## src/rtl/muldiv_unit_pkg.sv

```systemverilog
// Shared definitions for the iterative multiply/divide unit: op codes,
// FSM state encoding and the default operand width.
package muldiv_unit_pkg;

  localparam int WIDTH_DEFAULT = 32;

  localparam logic [4:0] OP_MUL = 5'b01110;
  localparam logic [4:0] OP_DIV = 5'b01111;

  typedef enum logic [1:0] {
    ST_IDLE = 2'd0,
    ST_RUN  = 2'd1,
    ST_DONE = 2'd2
  } state_e;

endpackage

```

## src/rtl/muldiv_unit_sign_fixup.sv

```systemverilog
// Sign handling around the unsigned divider core: operand magnitudes on the
// way in, quotient/remainder negation on the way out.
module sign_fixup #(
  parameter int WIDTH = 32
) (
  input  logic [WIDTH-1:0] in_a,
  input  logic [WIDTH-1:0] in_b,
  output logic [WIDTH-1:0] abs_a,
  output logic [WIDTH-1:0] abs_b,
  input  logic             neg_quo,
  input  logic             neg_rem,
  input  logic [WIDTH-1:0] quo_mag,
  input  logic [WIDTH-1:0] rem_mag,
  output logic [WIDTH-1:0] quo,
  output logic [WIDTH-1:0] rem
);

  // The most-negative value maps onto itself, which the unsigned core
  // still reads correctly as 2**(WIDTH-1).
  assign abs_a = in_a[WIDTH-1] ? -in_a : in_a;
  assign abs_b = in_b[WIDTH-1] ? -in_b : in_b;

  assign quo = neg_quo ? -quo_mag : quo_mag;
  assign rem = neg_rem ? -rem_mag : rem_mag;

endmodule

```

## src/rtl/muldiv_unit.sv

```systemverilog
// Iterative signed multiply (radix-2 Booth) and divide (restoring) sharing one
// 2*WIDTH accumulator; WIDTH iterations per operation, one-cycle done pulse.
module muldiv_unit
  import muldiv_unit_pkg::*;
#(
  parameter int WIDTH = WIDTH_DEFAULT
) (
  input  logic               clk,
  input  logic               clear,
  input  logic               start,
  input  logic [4:0]         op_code,
  input  logic [WIDTH-1:0]   in_a,
  input  logic [WIDTH-1:0]   in_b,
  output logic               busy,
  output logic               done,
  output logic               div_by_zero,
  output logic [2*WIDTH-1:0] result
);

  localparam logic [4:0] LAST_ITER = 5'(WIDTH - 1);

  state_e             state_q, state_d;
  logic [4:0]         cnt_q, cnt_d;
  logic [2*WIDTH-1:0] result_q, result_d;
  logic               busy_q, busy_d;
  logic               done_q, done_d;
  logic               dbz_q, dbz_d;

  logic [2*WIDTH-1:0] acc_q, acc_d;
  logic               qm1_q, qm1_d;
  logic [WIDTH-1:0]   opnd_q, opnd_d;
  logic [WIDTH-1:0]   a_q, a_d;
  logic               is_div_q, is_div_d;
  logic               b_neg_q, b_neg_d;
  logic               b_zero_q, b_zero_d;

  logic [WIDTH-1:0]   abs_a, abs_b, quo_fix, rem_fix;
  logic [WIDTH:0]     booth_hi, booth_m, booth_sum;
  logic [WIDTH:0]     rem_shift, rem_diff;
  logic [2*WIDTH-1:0] mul_next, div_next;
  logic               accept;

  sign_fixup #(.WIDTH(WIDTH)) u_sign_fixup (
    .in_a    (in_a),
    .in_b    (in_b),
    .abs_a   (abs_a),
    .abs_b   (abs_b),
    .neg_quo (a_q[WIDTH-1] ^ b_neg_q),
    .neg_rem (a_q[WIDTH-1]),
    .quo_mag (acc_q[WIDTH-1:0]),
    .rem_mag (acc_q[2*WIDTH-1:WIDTH]),
    .quo     (quo_fix),
    .rem     (rem_fix)
  );

  // Booth step: add/subtract the multiplicand into the sign-extended high
  // half, then shift the whole {acc, q_-1} pair right arithmetically.
  always_comb begin
    booth_hi = {acc_q[2*WIDTH-1], acc_q[2*WIDTH-1:WIDTH]};
    booth_m  = {opnd_q[WIDTH-1], opnd_q};
    unique case ({acc_q[0], qm1_q})
      2'b01:   booth_sum = booth_hi + booth_m;
      2'b10:   booth_sum = booth_hi - booth_m;
      default: booth_sum = booth_hi;
    endcase
    mul_next = {booth_sum, acc_q[WIDTH-1:1]};
  end

  // Restoring step on magnitudes: the partial remainder stays below the
  // divisor, so bit WIDTH of the difference is a clean borrow flag.
  always_comb begin
    rem_shift = {acc_q[2*WIDTH-1:WIDTH], acc_q[WIDTH-1]};
    rem_diff  = rem_shift - {1'b0, opnd_q};
    if (!rem_diff[WIDTH]) div_next = {rem_diff[WIDTH-1:0], acc_q[WIDTH-2:0], 1'b1};
    else                  div_next = {acc_q[2*WIDTH-2:0], 1'b0};
  end

  assign accept = start && ((op_code == OP_MUL) || (op_code == OP_DIV));

  always_comb begin
    // NOTE: every signal gets a default first so no path leaves one unassigned
    // and no latch is inferred.
    state_d  = state_q;
    cnt_d    = cnt_q;
    result_d = result_q;
    busy_d   = (state_q == ST_RUN);
    done_d   = (state_q == ST_DONE);
    dbz_d    = 1'b0;
    acc_d    = acc_q;
    qm1_d    = qm1_q;
    opnd_d   = opnd_q;
    a_d      = a_q;
    is_div_d = is_div_q;
    b_neg_d  = b_neg_q;
    b_zero_d = b_zero_q;

    unique case (state_q)
      ST_IDLE: begin
        if (accept) begin
          state_d  = ST_RUN;
          cnt_d    = '0;
          a_d      = in_a;
          is_div_d = (op_code == OP_DIV);
          b_neg_d  = in_b[WIDTH-1];
          b_zero_d = (in_b == '0);
          qm1_d    = 1'b0;
          if (op_code == OP_DIV) begin
            acc_d  = {{WIDTH{1'b0}}, abs_a};
            opnd_d = abs_b;
          end else begin
            acc_d  = {{WIDTH{1'b0}}, in_b};
            opnd_d = in_a;
          end
        end
      end
      ST_RUN: begin
        if (is_div_q) begin
          acc_d = div_next;
        end else begin
          acc_d = mul_next;
          qm1_d = acc_q[0];
        end
        cnt_d = cnt_q + 5'd1;
        if (cnt_q == LAST_ITER) begin
          state_d = ST_DONE;
          cnt_d   = '0;
        end
      end
      ST_DONE: begin
        state_d = ST_IDLE;
        if (!is_div_q)     result_d = acc_q;
        else if (b_zero_q) result_d = {a_q, {WIDTH{1'b1}}};
        else               result_d = {rem_fix, quo_fix};
        dbz_d = is_div_q && b_zero_q;
      end
      default: state_d = ST_IDLE;
    endcase
  end

  // NOTE: sequential state uses non-blocking assignments so every flop samples
  // values from before the edge.
  always_ff @(posedge clk) begin
    if (clear) begin
      state_q  <= ST_IDLE;
      cnt_q    <= '0;
      result_q <= '0;
      busy_q   <= 1'b0;
      done_q   <= 1'b0;
      dbz_q    <= 1'b0;
    end else begin
      state_q  <= state_d;
      cnt_q    <= cnt_d;
      result_q <= result_d;
      busy_q   <= busy_d;
      done_q   <= done_d;
      dbz_q    <= dbz_d;
    end
  end

  // NOTE: datapath registers carry no reset; they are always loaded on the
  // accepting edge before anything reads them.
  always_ff @(posedge clk) begin
    acc_q    <= acc_d;
    qm1_q    <= qm1_d;
    opnd_q   <= opnd_d;
    a_q      <= a_d;
    is_div_q <= is_div_d;
    b_neg_q  <= b_neg_d;
    b_zero_q <= b_zero_d;
  end

  assign busy        = busy_q;
  assign done        = done_q;
  assign div_by_zero = dbz_q;
  assign result      = result_q;

endmodule

```

## config.mk

```make
export PLATFORM = ihp-sg13g2
export DESIGN_NAME = muldiv_unit
export DESIGN_NICKNAME = d
export VERILOG_FILES = /design/src/rtl/muldiv_unit_pkg.sv /design/src/rtl/muldiv_unit_sign_fixup.sv /design/src/rtl/muldiv_unit.sv
export SDC_FILE = /design/constraint.sdc
export NUM_CORES = 1
export LEC_CHECK = 0
export ABC_AREA = 0
export ABC_CLOCK_PERIOD_IN_PS = 4900
export BUFFER_PORTS_ARGS = -buffer_cell sg13g2_buf_2
export CAP_MARGIN = 5
export CORE_AREA = 24 24 250 253
export DETAILED_ROUTE_END_ITERATION = 7
export DIE_AREA = 0 0 274 277
export PLACE_DENSITY = 0.95
export SLEW_MARGIN = 20
export SYNTH_ARGS = -nofsm -noshare
export SYNTH_HDL_FRONTEND = slang
export SYNTH_HIERARCHICAL = 1
export SYNTH_SLANG_ARGS = --single-unit
```

## constraint.sdc

```tcl
create_clock -name clk -period 4.9 [get_ports clk]
set_input_delay 0.98 -clock clk [delete_from_list [all_inputs] [get_ports clk]]
set_output_delay 0.98 -clock clk [all_outputs]
set_load 0.05 [all_outputs]
```

==> results.yml, run 1 <==
run_status:
  status: "finished, final reports clean"
sta:
  grt_setup_unrepaired: "false"
  fin_setup_tns_ns: 0
  maxSlewHeadroom: 0.712
  worst_pin_slew_ns: 0.721
  drv_fanout: 0
  drv_slew: 0
  setup_ws_ns: 0.940
  setup_viol: 0
  finClkSkew_ns: 0.0137
  fin_crit_ns: 3.96
  max_freq_mhz: 253
  hold_viol: 0
  fin_crit_sh: 0.808
synth:
  syn_area_mm2: 0.0328
  yosysWarnings: 4
  syn_avg_cell_area_um2: 13.0
  ys_types: 37
  synth.ff_latch_count: 206
  seq_area_frac_synth: 0.307
  netlist_instances: 2525
final_layout:
  seq_area_mm2: 0.0101
  diodes: 0
  syn2layout_area_growth_pct: 11.4
  utilization: 0.727
  nets: 2951
  final_layout_size_suffix_gt1_frac: 0.0660
  nFillCells: 2203
  multiInputGateArea_mm2: 0.0200
  final_cell_mix: "o21ai_1, nand2_1, buf_1"
  layout_commonest_cell: "o21ai_1"
  final_area_mm2: 0.0366
placement:
  post-place-ws_ns: 1.15
  port_buffers: 138
  hpwl_mm: 65.2
  gp_congestion: 0.561
  post_dp_cell_area_mm2: 0.0352
floorplanning:
  die_x_um: 274
  taps: 0
  std_cell_rows: 59
  coreArea_mm2: 0.0503
  start_util: 0.652
  die_area_mm2: 0.0759
  pin_count: 139
  die_h_um: 277
pwr:
  p_clk_frac: 0.181
  internal_power_mw: 4.99
  ir_worst_vdd_v: 0.00646
  swShare: 0.367
  power_mw: 7.89
  combPwrFrac: 0.440
  power_density_mw_per_mm2: 216
  power.leakage_nw: 1090
  pwr-share-seq: 0.380
  p_sw_mw: 2.90
critical_path:
  endpoint_kind: "flip-flop"
  reg2regPathDepth: 19
  worst_path_max_delay_cell: "o21ai_1"
  path_cells: "buf_1, nor2b_1, a22oi_1, nand4_1, a221oi_1, nor4_1, or3_1, nor4_2, nor4_1, nor4_2, o21ai_1, a221oi_1, a221oi_1, o21ai_1, buf_1, buf_1, nand3_1, xor2_1, o21ai_1"
  cp.arrival_ns: 4.14
  worstPathMaxFanout: 8
  start_kind: "flip-flop"
  r2r_start: "opnd_q[2]$_DFFE_PP_"
  path_class: "reg -> reg"
  rrSetupSlack_ns: 0.94
  slowest_delay_ns: 0.49
  r2r-end: "acc_q[43]$_SDFFCE_PN0P_"
  cp_data_required_time_ns: 5.08
global_route:
  antenna_found_initial: 0
  grt_max_degree: 9
  grt-ovfl-total: 0
  grt_pass1_vias: 18300
  grt_usage: 0.139
  grt_pass1_wl_mm: 128
clock_network:
  cts_buffer_depth: 3
  cts.sinks: 206
  cts-htree-levels: 2
  cts_resized: 0
  cts_setup_buffers: 0
  cts_root_buffer: "buf_8"
  tritoncts: "built"
  path_clk_slew_ns: 0.03
  clk_latency_ns: 0.32
  cts_made_buffers: 31
  cts_hold_buf: 0
job:
  maxCapViolations: 0
min_path:
  worstHoldStart: "result[44]$_SDFFE_PP0P_"
  min_to: "result[44]$_SDFFE_PP0P_"
  worstHoldPathType: "reg -> reg"
  holdPathStages: 2
drt:
  totalWireLength_mm: 83.7
  avgRoutedWirePerCell_um: 29.1
  final_antenna_net_count: 0
  drt_first_iter_violations: 1988
  vias: 20000
  drt_pass1_iterations: 5
  vias_per_cell: 6.93
  remaining_drc_errors: 0
worst max-delay path by stage:
stage	startpoint	endpoint	slack, ns	cells past startpoint
6_report	opnd_q[2]$_DFFE_PP_	acc_q[43]$_SDFFCE_PN0P_	0.94	19
5_1_grt	opnd_q[2]$_DFFE_PP_	acc_q[60]$_SDFFCE_PN0P_	0.73	17
4_1_cts	opnd_q[2]$_DFFE_PP_	acc_q[43]$_SDFFCE_PN0P_	1.13	19
3_5_place_dp	opnd_q[2]$_DFFE_PP_	acc_q[43]$_SDFFCE_PN0P_	1.15	19
3_3_place_gp	opnd_q[2]$_DFFE_PP_	acc_q[41]$_SDFFCE_PN0P_	1.36	19
2_1_floorplan	acc_q[33]$_SDFFCE_PN0P_	acc_q[60]$_SDFFCE_PN0P_	2.14	20
flip-flops by register name, summed over array words and instances, names as in the netlist, 2 cells and up:
register	flops
result	64
a_q	32
cnt_q	5
state_q	2
opnd_q	32
acc_q	64
metrics by stage:
| step | instances | hold slack, ns |
|---|---|---|
| after global routing | 2880 | 0.315 |
| after detailed placement | 2846 | 0.296 |
| after floorplan | 2730 | 0.274 |
| final | 2880 | 0.302 |
| after global placement | 2846 | 0.287 |
| after CTS | 2880 | 0.306 |
synth_stat cells (all sizes together):
library cell / n / area [µm²]
o21ai: 340 / 3080
buf: 269 / 2170
nand2: 257 / 1870
xnor2: 226 / 3280
dfrbpq: 206 / 10100
nor2: 171 / 1240
a21oi: 165 / 1500
nand3: 138 / 1250
inv: 93 / 506
nand2b: 73 / 662
and2: 65 / 590
nor2b: 62 / 562
a221oi: 61 / 885
mux2: 61 / 1110
nor4: 54 / 653
or2: 48 / 437
a22oi: 42 / 456
xor2: 41 / 595
nor3: 36 / 377
or3: 25 / 319
a21o: 22 / 279
nand4: 20 / 218
or4: 20 / 290
and3: 12 / 152
nand3b: 9 / 114
and4: 8 / 116
tiehi: 1 / 7.26
layout make-up:
cell class / instances / share of cell area
timing repair buffer: 385 / 0.0832
tie: 206 / 0.0409
sequential: 206 / 0.276
clock inverter: 1 / 0.000198
multi-input combinational: 1956 / 0.548
inverter: 93 / 0.0138
clock buffer: 33 / 0.0379
cell families after synthesis:
group                  Yosys count  synth area share
buffers and inverters          362            0.0816
other                            1          0.000221
XOR/XNOR                       267             0.118
AO/OA/AOI/OAI                  630             0.189
flip-flops                     206             0.307
AND/OR/NAND/NOR                998             0.270
multiplexers                    61            0.0337
power groups by stage:
stage               Sequential, mW  Clock, mW  Combinational, mW
floorplan                     2.84          0               2.82
global placement              2.98          0               3.15
detailed placement            3.00          0               3.31
CTS                           2.99       1.42               3.36
global route                  3.02       1.48               3.76
finish                        3.00       1.43               3.47
metal layers:
metal | wire, µm | GRT usage
Metal2 | 38500 | 0.353
Metal3 | 33900 | 0.200
Metal4 | 11000 | 0.0241
Metal5 | 286 | 0
critical path, delay by kind of cell, from the launching register on:
kind            cells  cell delay, ns
compound gates      7            1.45
simple gates        8            1.41
buf+inv             3            0.65
flops               1            0.19
xor+xnor            1            0.13
Power figures use the tool's default switching activity.
==> run 2, diff against run 1 <==
--- a/config.mk
+++ b/config.mk
@@ -6,13 +6,13 @@
 export NUM_CORES = 1
 export LEC_CHECK = 0
 export ABC_AREA = 0
-export ABC_CLOCK_PERIOD_IN_PS = 4900
+export ABC_CLOCK_PERIOD_IN_PS = 4100
 export BUFFER_PORTS_ARGS = -buffer_cell sg13g2_buf_2
 export CAP_MARGIN = 5
-export CORE_AREA = 24 24 250 253
+export CORE_AREA = 24 24 254 257
 export DETAILED_ROUTE_END_ITERATION = 7
-export DIE_AREA = 0 0 274 277
-export PLACE_DENSITY = 0.95
+export DIE_AREA = 0 0 278 281
+export PLACE_DENSITY = 0.94
 export SLEW_MARGIN = 20
 export SYNTH_ARGS = -nofsm -noshare
 export SYNTH_HDL_FRONTEND = slang
==> constraint.sdc (replaced) <==
create_clock -name clk -period 4.1 [get_ports clk]
set_input_delay 0.82 -clock clk [delete_from_list [all_inputs] [get_ports clk]]
set_output_delay 0.82 -clock clk [all_outputs]
set_load 0.05 [all_outputs]
==> results.yml, run 2 (synthesis gave the netlist of run 1 again) <==
critical_path:
  path_class: "reg -> reg"
  path_cells: "buf_1, nor2b_1, a22oi_1, nand4_1, a221oi_1, nor4_1, or3_1, nor4_2, nor4_1, nor4_2, o21ai_1, a221oi_1, a221oi_1, o21ai_1, buf_2, buf_1, buf_1, nand3_1, xor2_1, o21ai_1"
  r2r-end: "acc_q[48]$_SDFFCE_PN0P_"
  path_buf_inv: 4
  reg2regPathDepth: 20
  cp_top_family: "simple AND/OR/NAND/NOR gates"
  endpoint_kind: "flip-flop"
  path_depth: 20
  worst_path_max_delay_cell: "a221oi_1"
  cp.arrival_ns: 3.79
  rrSetupSlack_ns: 0.49
  worstPathMaxFanout: 8
  start_kind: "flip-flop"
  r2r_start: "opnd_q[1]$_DFFE_PP_"
  cp_data_required_time_ns: 4.28
  slowest_delay_ns: 0.28
sta:
  holdWs_ns: 0.298
  fin_crit_sh: 0.881
  setup_viol: 0
  fin_crit_ns: 3.61
  grt_setup_unrepaired: "false"
  finClkSkew_ns: 0.0133
  fin_setup_tns_ns: 0
  drv_slew: 0
  worst_pin_slew_ns: 0.551
  hold_viol: 0
  drv_fanout: 0
  setup_ws_ns: 0.488
  maxSlewHeadroom: 0.780
  max_freq_mhz: 277
final_layout:
  seq_area_mm2: 0.0101
  final_layout_size_suffix_gt1_frac: 0.0674
  nets: 2951
  nFillCells: 2373
  multiInputGateArea_mm2: 0.0200
  diodes: 0
  layout_commonest_cell: "o21ai_1"
  final_cell_mix: "o21ai_1, nand2_1, buf_1"
  utilization: 0.702
  syn2layout_area_growth_pct: 11.5
min_path:
  holdPathStages: 2
  min_to: "result[24]$_SDFFE_PP0P_"
  worstHoldPathType: "reg -> reg"
  worstHoldStart: "result[24]$_SDFFE_PP0P_"
floorplanning:
  start_util: 0.630
  die_area_mm2: 0.0781
  std_cell_rows: 60
  die_h_um: 281
  die_x_um: 278
  coreArea_mm2: 0.0521
  pin_count: 139
  taps: 0
clock_network:
  cts-htree-levels: 2
  cts_hold_buf: 0
  cts_made_buffers: 31
  cts.sinks: 206
  tritoncts: "built"
  cts_buffer_depth: 3
  cts_root_buffer: "buf_8"
  path_clk_slew_ns: 0.03
  clk_latency_ns: 0.32
pwr:
  power_density_mw_per_mm2: 257
  power.leakage_nw: 1210
  power_mw: 9.41
  ir_worst_vdd_v: 0.00795
global_route:
  antenna_found_initial: 0
  grt_max_degree: 9
  grt_pass1_wl_mm: 124
  grt-ovfl-total: 0
  grt_usage: 0.131
  grt_pass1_vias: 17800
placement:
  post-place-ws_ns: 0.379
  gp_congestion: 0.555
  hpwl_mm: 65.4
  port_buffers: 138
drt:
  vias_per_cell: 6.73
  totalWireLength_mm: 81.0
  drt_first_iter_violations: 1678
  avgRoutedWirePerCell_um: 28.1
  drt_pass1_iterations: 5
  final_antenna_net_count: 0
  remaining_drc_errors: 0
  vias: 19400
job:
  maxCapViolations: 0
run_status:
  status: "finished, final reports clean"
-- run 2: changes by cell type in the layout (fill, tap and decap cells not counted) --
cell   change
buf_2      +4
buf_1      -4
-- run 2: metal layers --
layer / up-vias / wire length [µm] / GRT usage
Metal1: 9287 / - / -
Metal2: 8685 / 37700 / 0.326
Metal3: 1364 / 33700 / 0.195
Metal4: 43 / 9310 / 0.0175
Metal5: - / 372 / 0
-- run 2: tightest hold or removal path: cells and delay by family (launching register included) --
kind	cells	cell delay, ns
AO/OA/AOI/OAI	1	0.06
flip-flops	1	0.17
buffers and inverters	1	0.03
-- run 2: what timing repair did --
item | 4_1_cts | 5_1_grt
resized for setup | 0 | 0
setup endpoints to repair | 0 | 2
setup buffers | 0 | 3
-- run 2: final cells by class --
class	count	share of cell area
tie	206	0.0409
sequential	206	0.276
clock inverter	1	0.000198
inverter	93	0.0138
multi-input combinational	1956	0.548
timing repair buffer	385	0.0834
clock buffer	33	0.0379
-- run 2: worst max path at each step --
stage | from | end | slack (ns)
finish | opnd_q[1]$_DFFE_PP_ | acc_q[48]$_SDFFCE_PN0P_ | 0.49
global route | opnd_q[2]$_DFFE_PP_ | acc_q[48]$_SDFFCE_PN0P_ | 0.27
CTS | opnd_q[2]$_DFFE_PP_ | acc_q[48]$_SDFFCE_PN0P_ | 0.35
detailed placement | opnd_q[1]$_DFFE_PP_ | acc_q[48]$_SDFFCE_PN0P_ | 0.38
global placement | opnd_q[2]$_DFFE_PP_ | acc_q[43]$_SDFFCE_PN0P_ | 0.61
floorplan | acc_q[33]$_SDFFCE_PN0P_ | acc_q[60]$_SDFFCE_PN0P_ | 1.34
-- run 2: per-stage QoR --
stage | std cells | area (µm²)
2_1_floorplan | 2730 | 34300
3_3_place_gp | 2843 | 35200
3_5_place_dp | 2843 | 35200
4_1_cts | 2877 | 36600
5_1_grt | 2880 | 36600
6_report | 2880 | 36600
-- run 2: power breakdown --
group	switching, mW	total, mW	internal (mW)
clock network	0.608	1.69	1.08
logic	2.45	4.14	1.68
registers	0.367	3.59	3.22
==> run 3, diff against run 2 <==
--- a/config.mk
+++ b/config.mk
@@ -9,10 +9,10 @@
 export ABC_CLOCK_PERIOD_IN_PS = 4100
 export BUFFER_PORTS_ARGS = -buffer_cell sg13g2_buf_2
 export CAP_MARGIN = 5
-export CORE_AREA = 24 24 254 257
+export CORE_AREA = 24 24 256 259
 export DETAILED_ROUTE_END_ITERATION = 7
-export DIE_AREA = 0 0 278 281
-export PLACE_DENSITY = 0.94
+export DIE_AREA = 0 0 280 283
+export PLACE_DENSITY = 0.93
 export SLEW_MARGIN = 20
 export SYNTH_ARGS = -nofsm -noshare
 export SYNTH_HDL_FRONTEND = slang
==> results.yml, run 3 (synthesis gave the netlist of run 1 again) <==
floorplanning:
  die_area_mm2: 0.0792
  std_cell_rows: 61
  taps: 0
  die_h_um: 283
  start_util: 0.614
  die_x_um: 280
  coreArea_mm2: 0.0535
  pin_count: 139
pwr:
  pwr-share-seq: 0.380
  power_mw: 9.39
  p_sw_mw: 3.42
  ir_worst_vdd_v: 0.00607
  swShare: 0.364
  p_clk_frac: 0.179
  combPwrFrac: 0.441
  power.leakage_nw: 1270
  power_density_mw_per_mm2: 257
  internal_power_mw: 5.97
sta:
  grt_setup_unrepaired: "false"
  drv_fanout: 0
  maxSlewHeadroom: 0.785
  worst_pin_slew_ns: 0.540
  finClkSkew_ns: 0.00950
  setup_viol: 0
  hold_viol: 0
  fin_crit_sh: 0.921
  drv_slew: 0
  max_freq_mhz: 265
  holdWs_ns: 0.299
  fin_crit_ns: 3.78
  fin_setup_tns_ns: 0
clock_network:
  clk_latency_ns: 0.31
  cts.sinks: 206
  cts_hold_buf: 0
  tritoncts: "built"
  cts_root_buffer: "buf_8"
  cts_resized: 0
  path_clk_slew_ns: 0.03
  cts_buffer_depth: 3
  cts_setup_buffers: 0
  cts_made_buffers: 31
  cts-htree-levels: 2
critical_path:
  path_class: "reg -> reg"
  reg2regPathDepth: 20
  cp_top_family: "simple AND/OR/NAND/NOR gates"
  rrSetupSlack_ns: 0.32
  worst_path_max_delay_cell: "a221oi_1"
  path_buf_inv: 4
  cp_data_required_time_ns: 4.26
  slowest_delay_ns: 0.30
  r2r_start: "opnd_q[1]$_DFFE_PP_"
  path_depth: 20
  cp.arrival_ns: 3.94
  endpoint_kind: "flip-flop"
  worstPathMaxFanout: 8
  path_cells: "buf_1, buf_1, nor2b_1, a22oi_1, nand4_1, a221oi_1, nor4_1, or3_1, nor4_2, nor4_1, nor4_2, o21ai_1, a221oi_1, a221oi_1, o21ai_1, buf_1, buf_1, nand3_1, xnor2_1, o21ai_1"
  cp_common_cell: "buf_1"
  start_kind: "flip-flop"
  crit_path_end: "acc_q[51]$_SDFFCE_PN0P_"
  r2r-end: "acc_q[51]$_SDFFCE_PN0P_"
  cp-startpoint: "opnd_q[1]$_DFFE_PP_"
drt:
  avgRoutedWirePerCell_um: 27.7
  remaining_drc_errors: 0
  drt_first_iter_violations: 1674
  drt_pass1_iterations: 5
  vias_per_cell: 6.77
  wl_metal3_mm: 33.2
  totalWireLength_mm: 79.9
  final_antenna_net_count: 0
  wl_metal4_mm: 9.18
  vias: 19500
  metal2_length_mm: 37.2
placement:
  port_buffers: 138
  hpwl_mm: 65.0
  gp_congestion: 0.557
final_layout:
  diodes: 0
  final_cell_mix: "o21ai_1, nand2_1, buf_1"
  nFillCells: 2573
  final_layout_size_suffix_gt1_frac: 0.0667
  layout_commonest_cell: "o21ai_1"
  syn2layout_area_growth_pct: 11.5
  utilization: 0.684
  nets: 2951
min_path:
  worstHoldPathType: "reg -> reg"
global_route:
  grt_pass1_wl_mm: 123
  grt_usage: 0.128
  grt-ovfl-total: 0
  grt_max_degree: 9
  antenna_found_initial: 0
  grt_pass1_vias: 17900
run_status:
  status: "finished, final reports clean"
job:
  maxCapViolations: 0
==> run 3: through the flow <==
step | area, µm² | worst slack [ns] | cells
floorplan | 34300 | 1.34 | 2730
detailed placement | 35200 | 0.516 | 2846
CTS | 36600 | 0.430 | 2880
global route | 36600 | 0.0386 | 2880
global placement | 35200 | 0.732 | 2846
finish | 36600 | 0.324 | 2880
==> run 3: power by group through the flow <==
stage	logic (mW)	clock network [mW]	registers (mW)
after floorplan	3.37	0	3.39
after global placement	3.79	0	3.55
after detailed placement	3.98	0	3.58
after CTS	4.02	1.68	3.56
after global routing	4.49	1.75	3.61
final	4.14	1.68	3.57
==> run 3: worst min-delay path by stage <==
stage | cells after the start | slack [ns] | from | endpoint
after floorplan | 2 | 0.27 | cnt_q[4]$_SDFFE_PP0P_ | state_q[1]$_SDFFE_PP0P_
after global placement | 2 | 0.27 | opnd_q[17]$_DFFE_PP_ | opnd_q[17]$_DFFE_PP_
after detailed placement | 2 | 0.29 | opnd_q[17]$_DFFE_PP_ | opnd_q[17]$_DFFE_PP_
after CTS | 2 | 0.30 | opnd_q[17]$_DFFE_PP_ | opnd_q[17]$_DFFE_PP_
after global routing | 2 | 0.32 | result[50]$_SDFFE_PP0P_ | result[50]$_SDFFE_PP0P_
final | 2 | 0.30 | result[50]$_SDFFE_PP0P_ | result[50]$_SDFFE_PP0P_
==> run 3: per-layer routing <==
metal | track usage | part of all wire | vias to the layer above
Metal5 | 0 | 0.0033 | -
Metal3 | 0.192 | 0.42 | 1387
Metal1 | - | - | 9265
Metal4 | 0.0159 | 0.11 | 33
Metal2 | 0.319 | 0.47 | 8818
==> run 3: layout make-up <==
cell class / count / area (µm²) / area share
clock buffers: 33 / 1390 / 0.0379
repair buffers: 385 / 3050 / 0.0833
clock inverters: 1 / 7.26 / 0.000198
flip-flops and latches: 206 / 10100 / 0.276
inverters: 93 / 506 / 0.0138
tie cells: 206 / 1500 / 0.0409
multi-input cells: 1956 / 20000 / 0.548
==> run 3: worst min-delay path, stage by stage (launching register included) <==
cell      delay [ns]
dfrbpq_1        0.17
a21oi_1         0.07
nor2_1          0.03
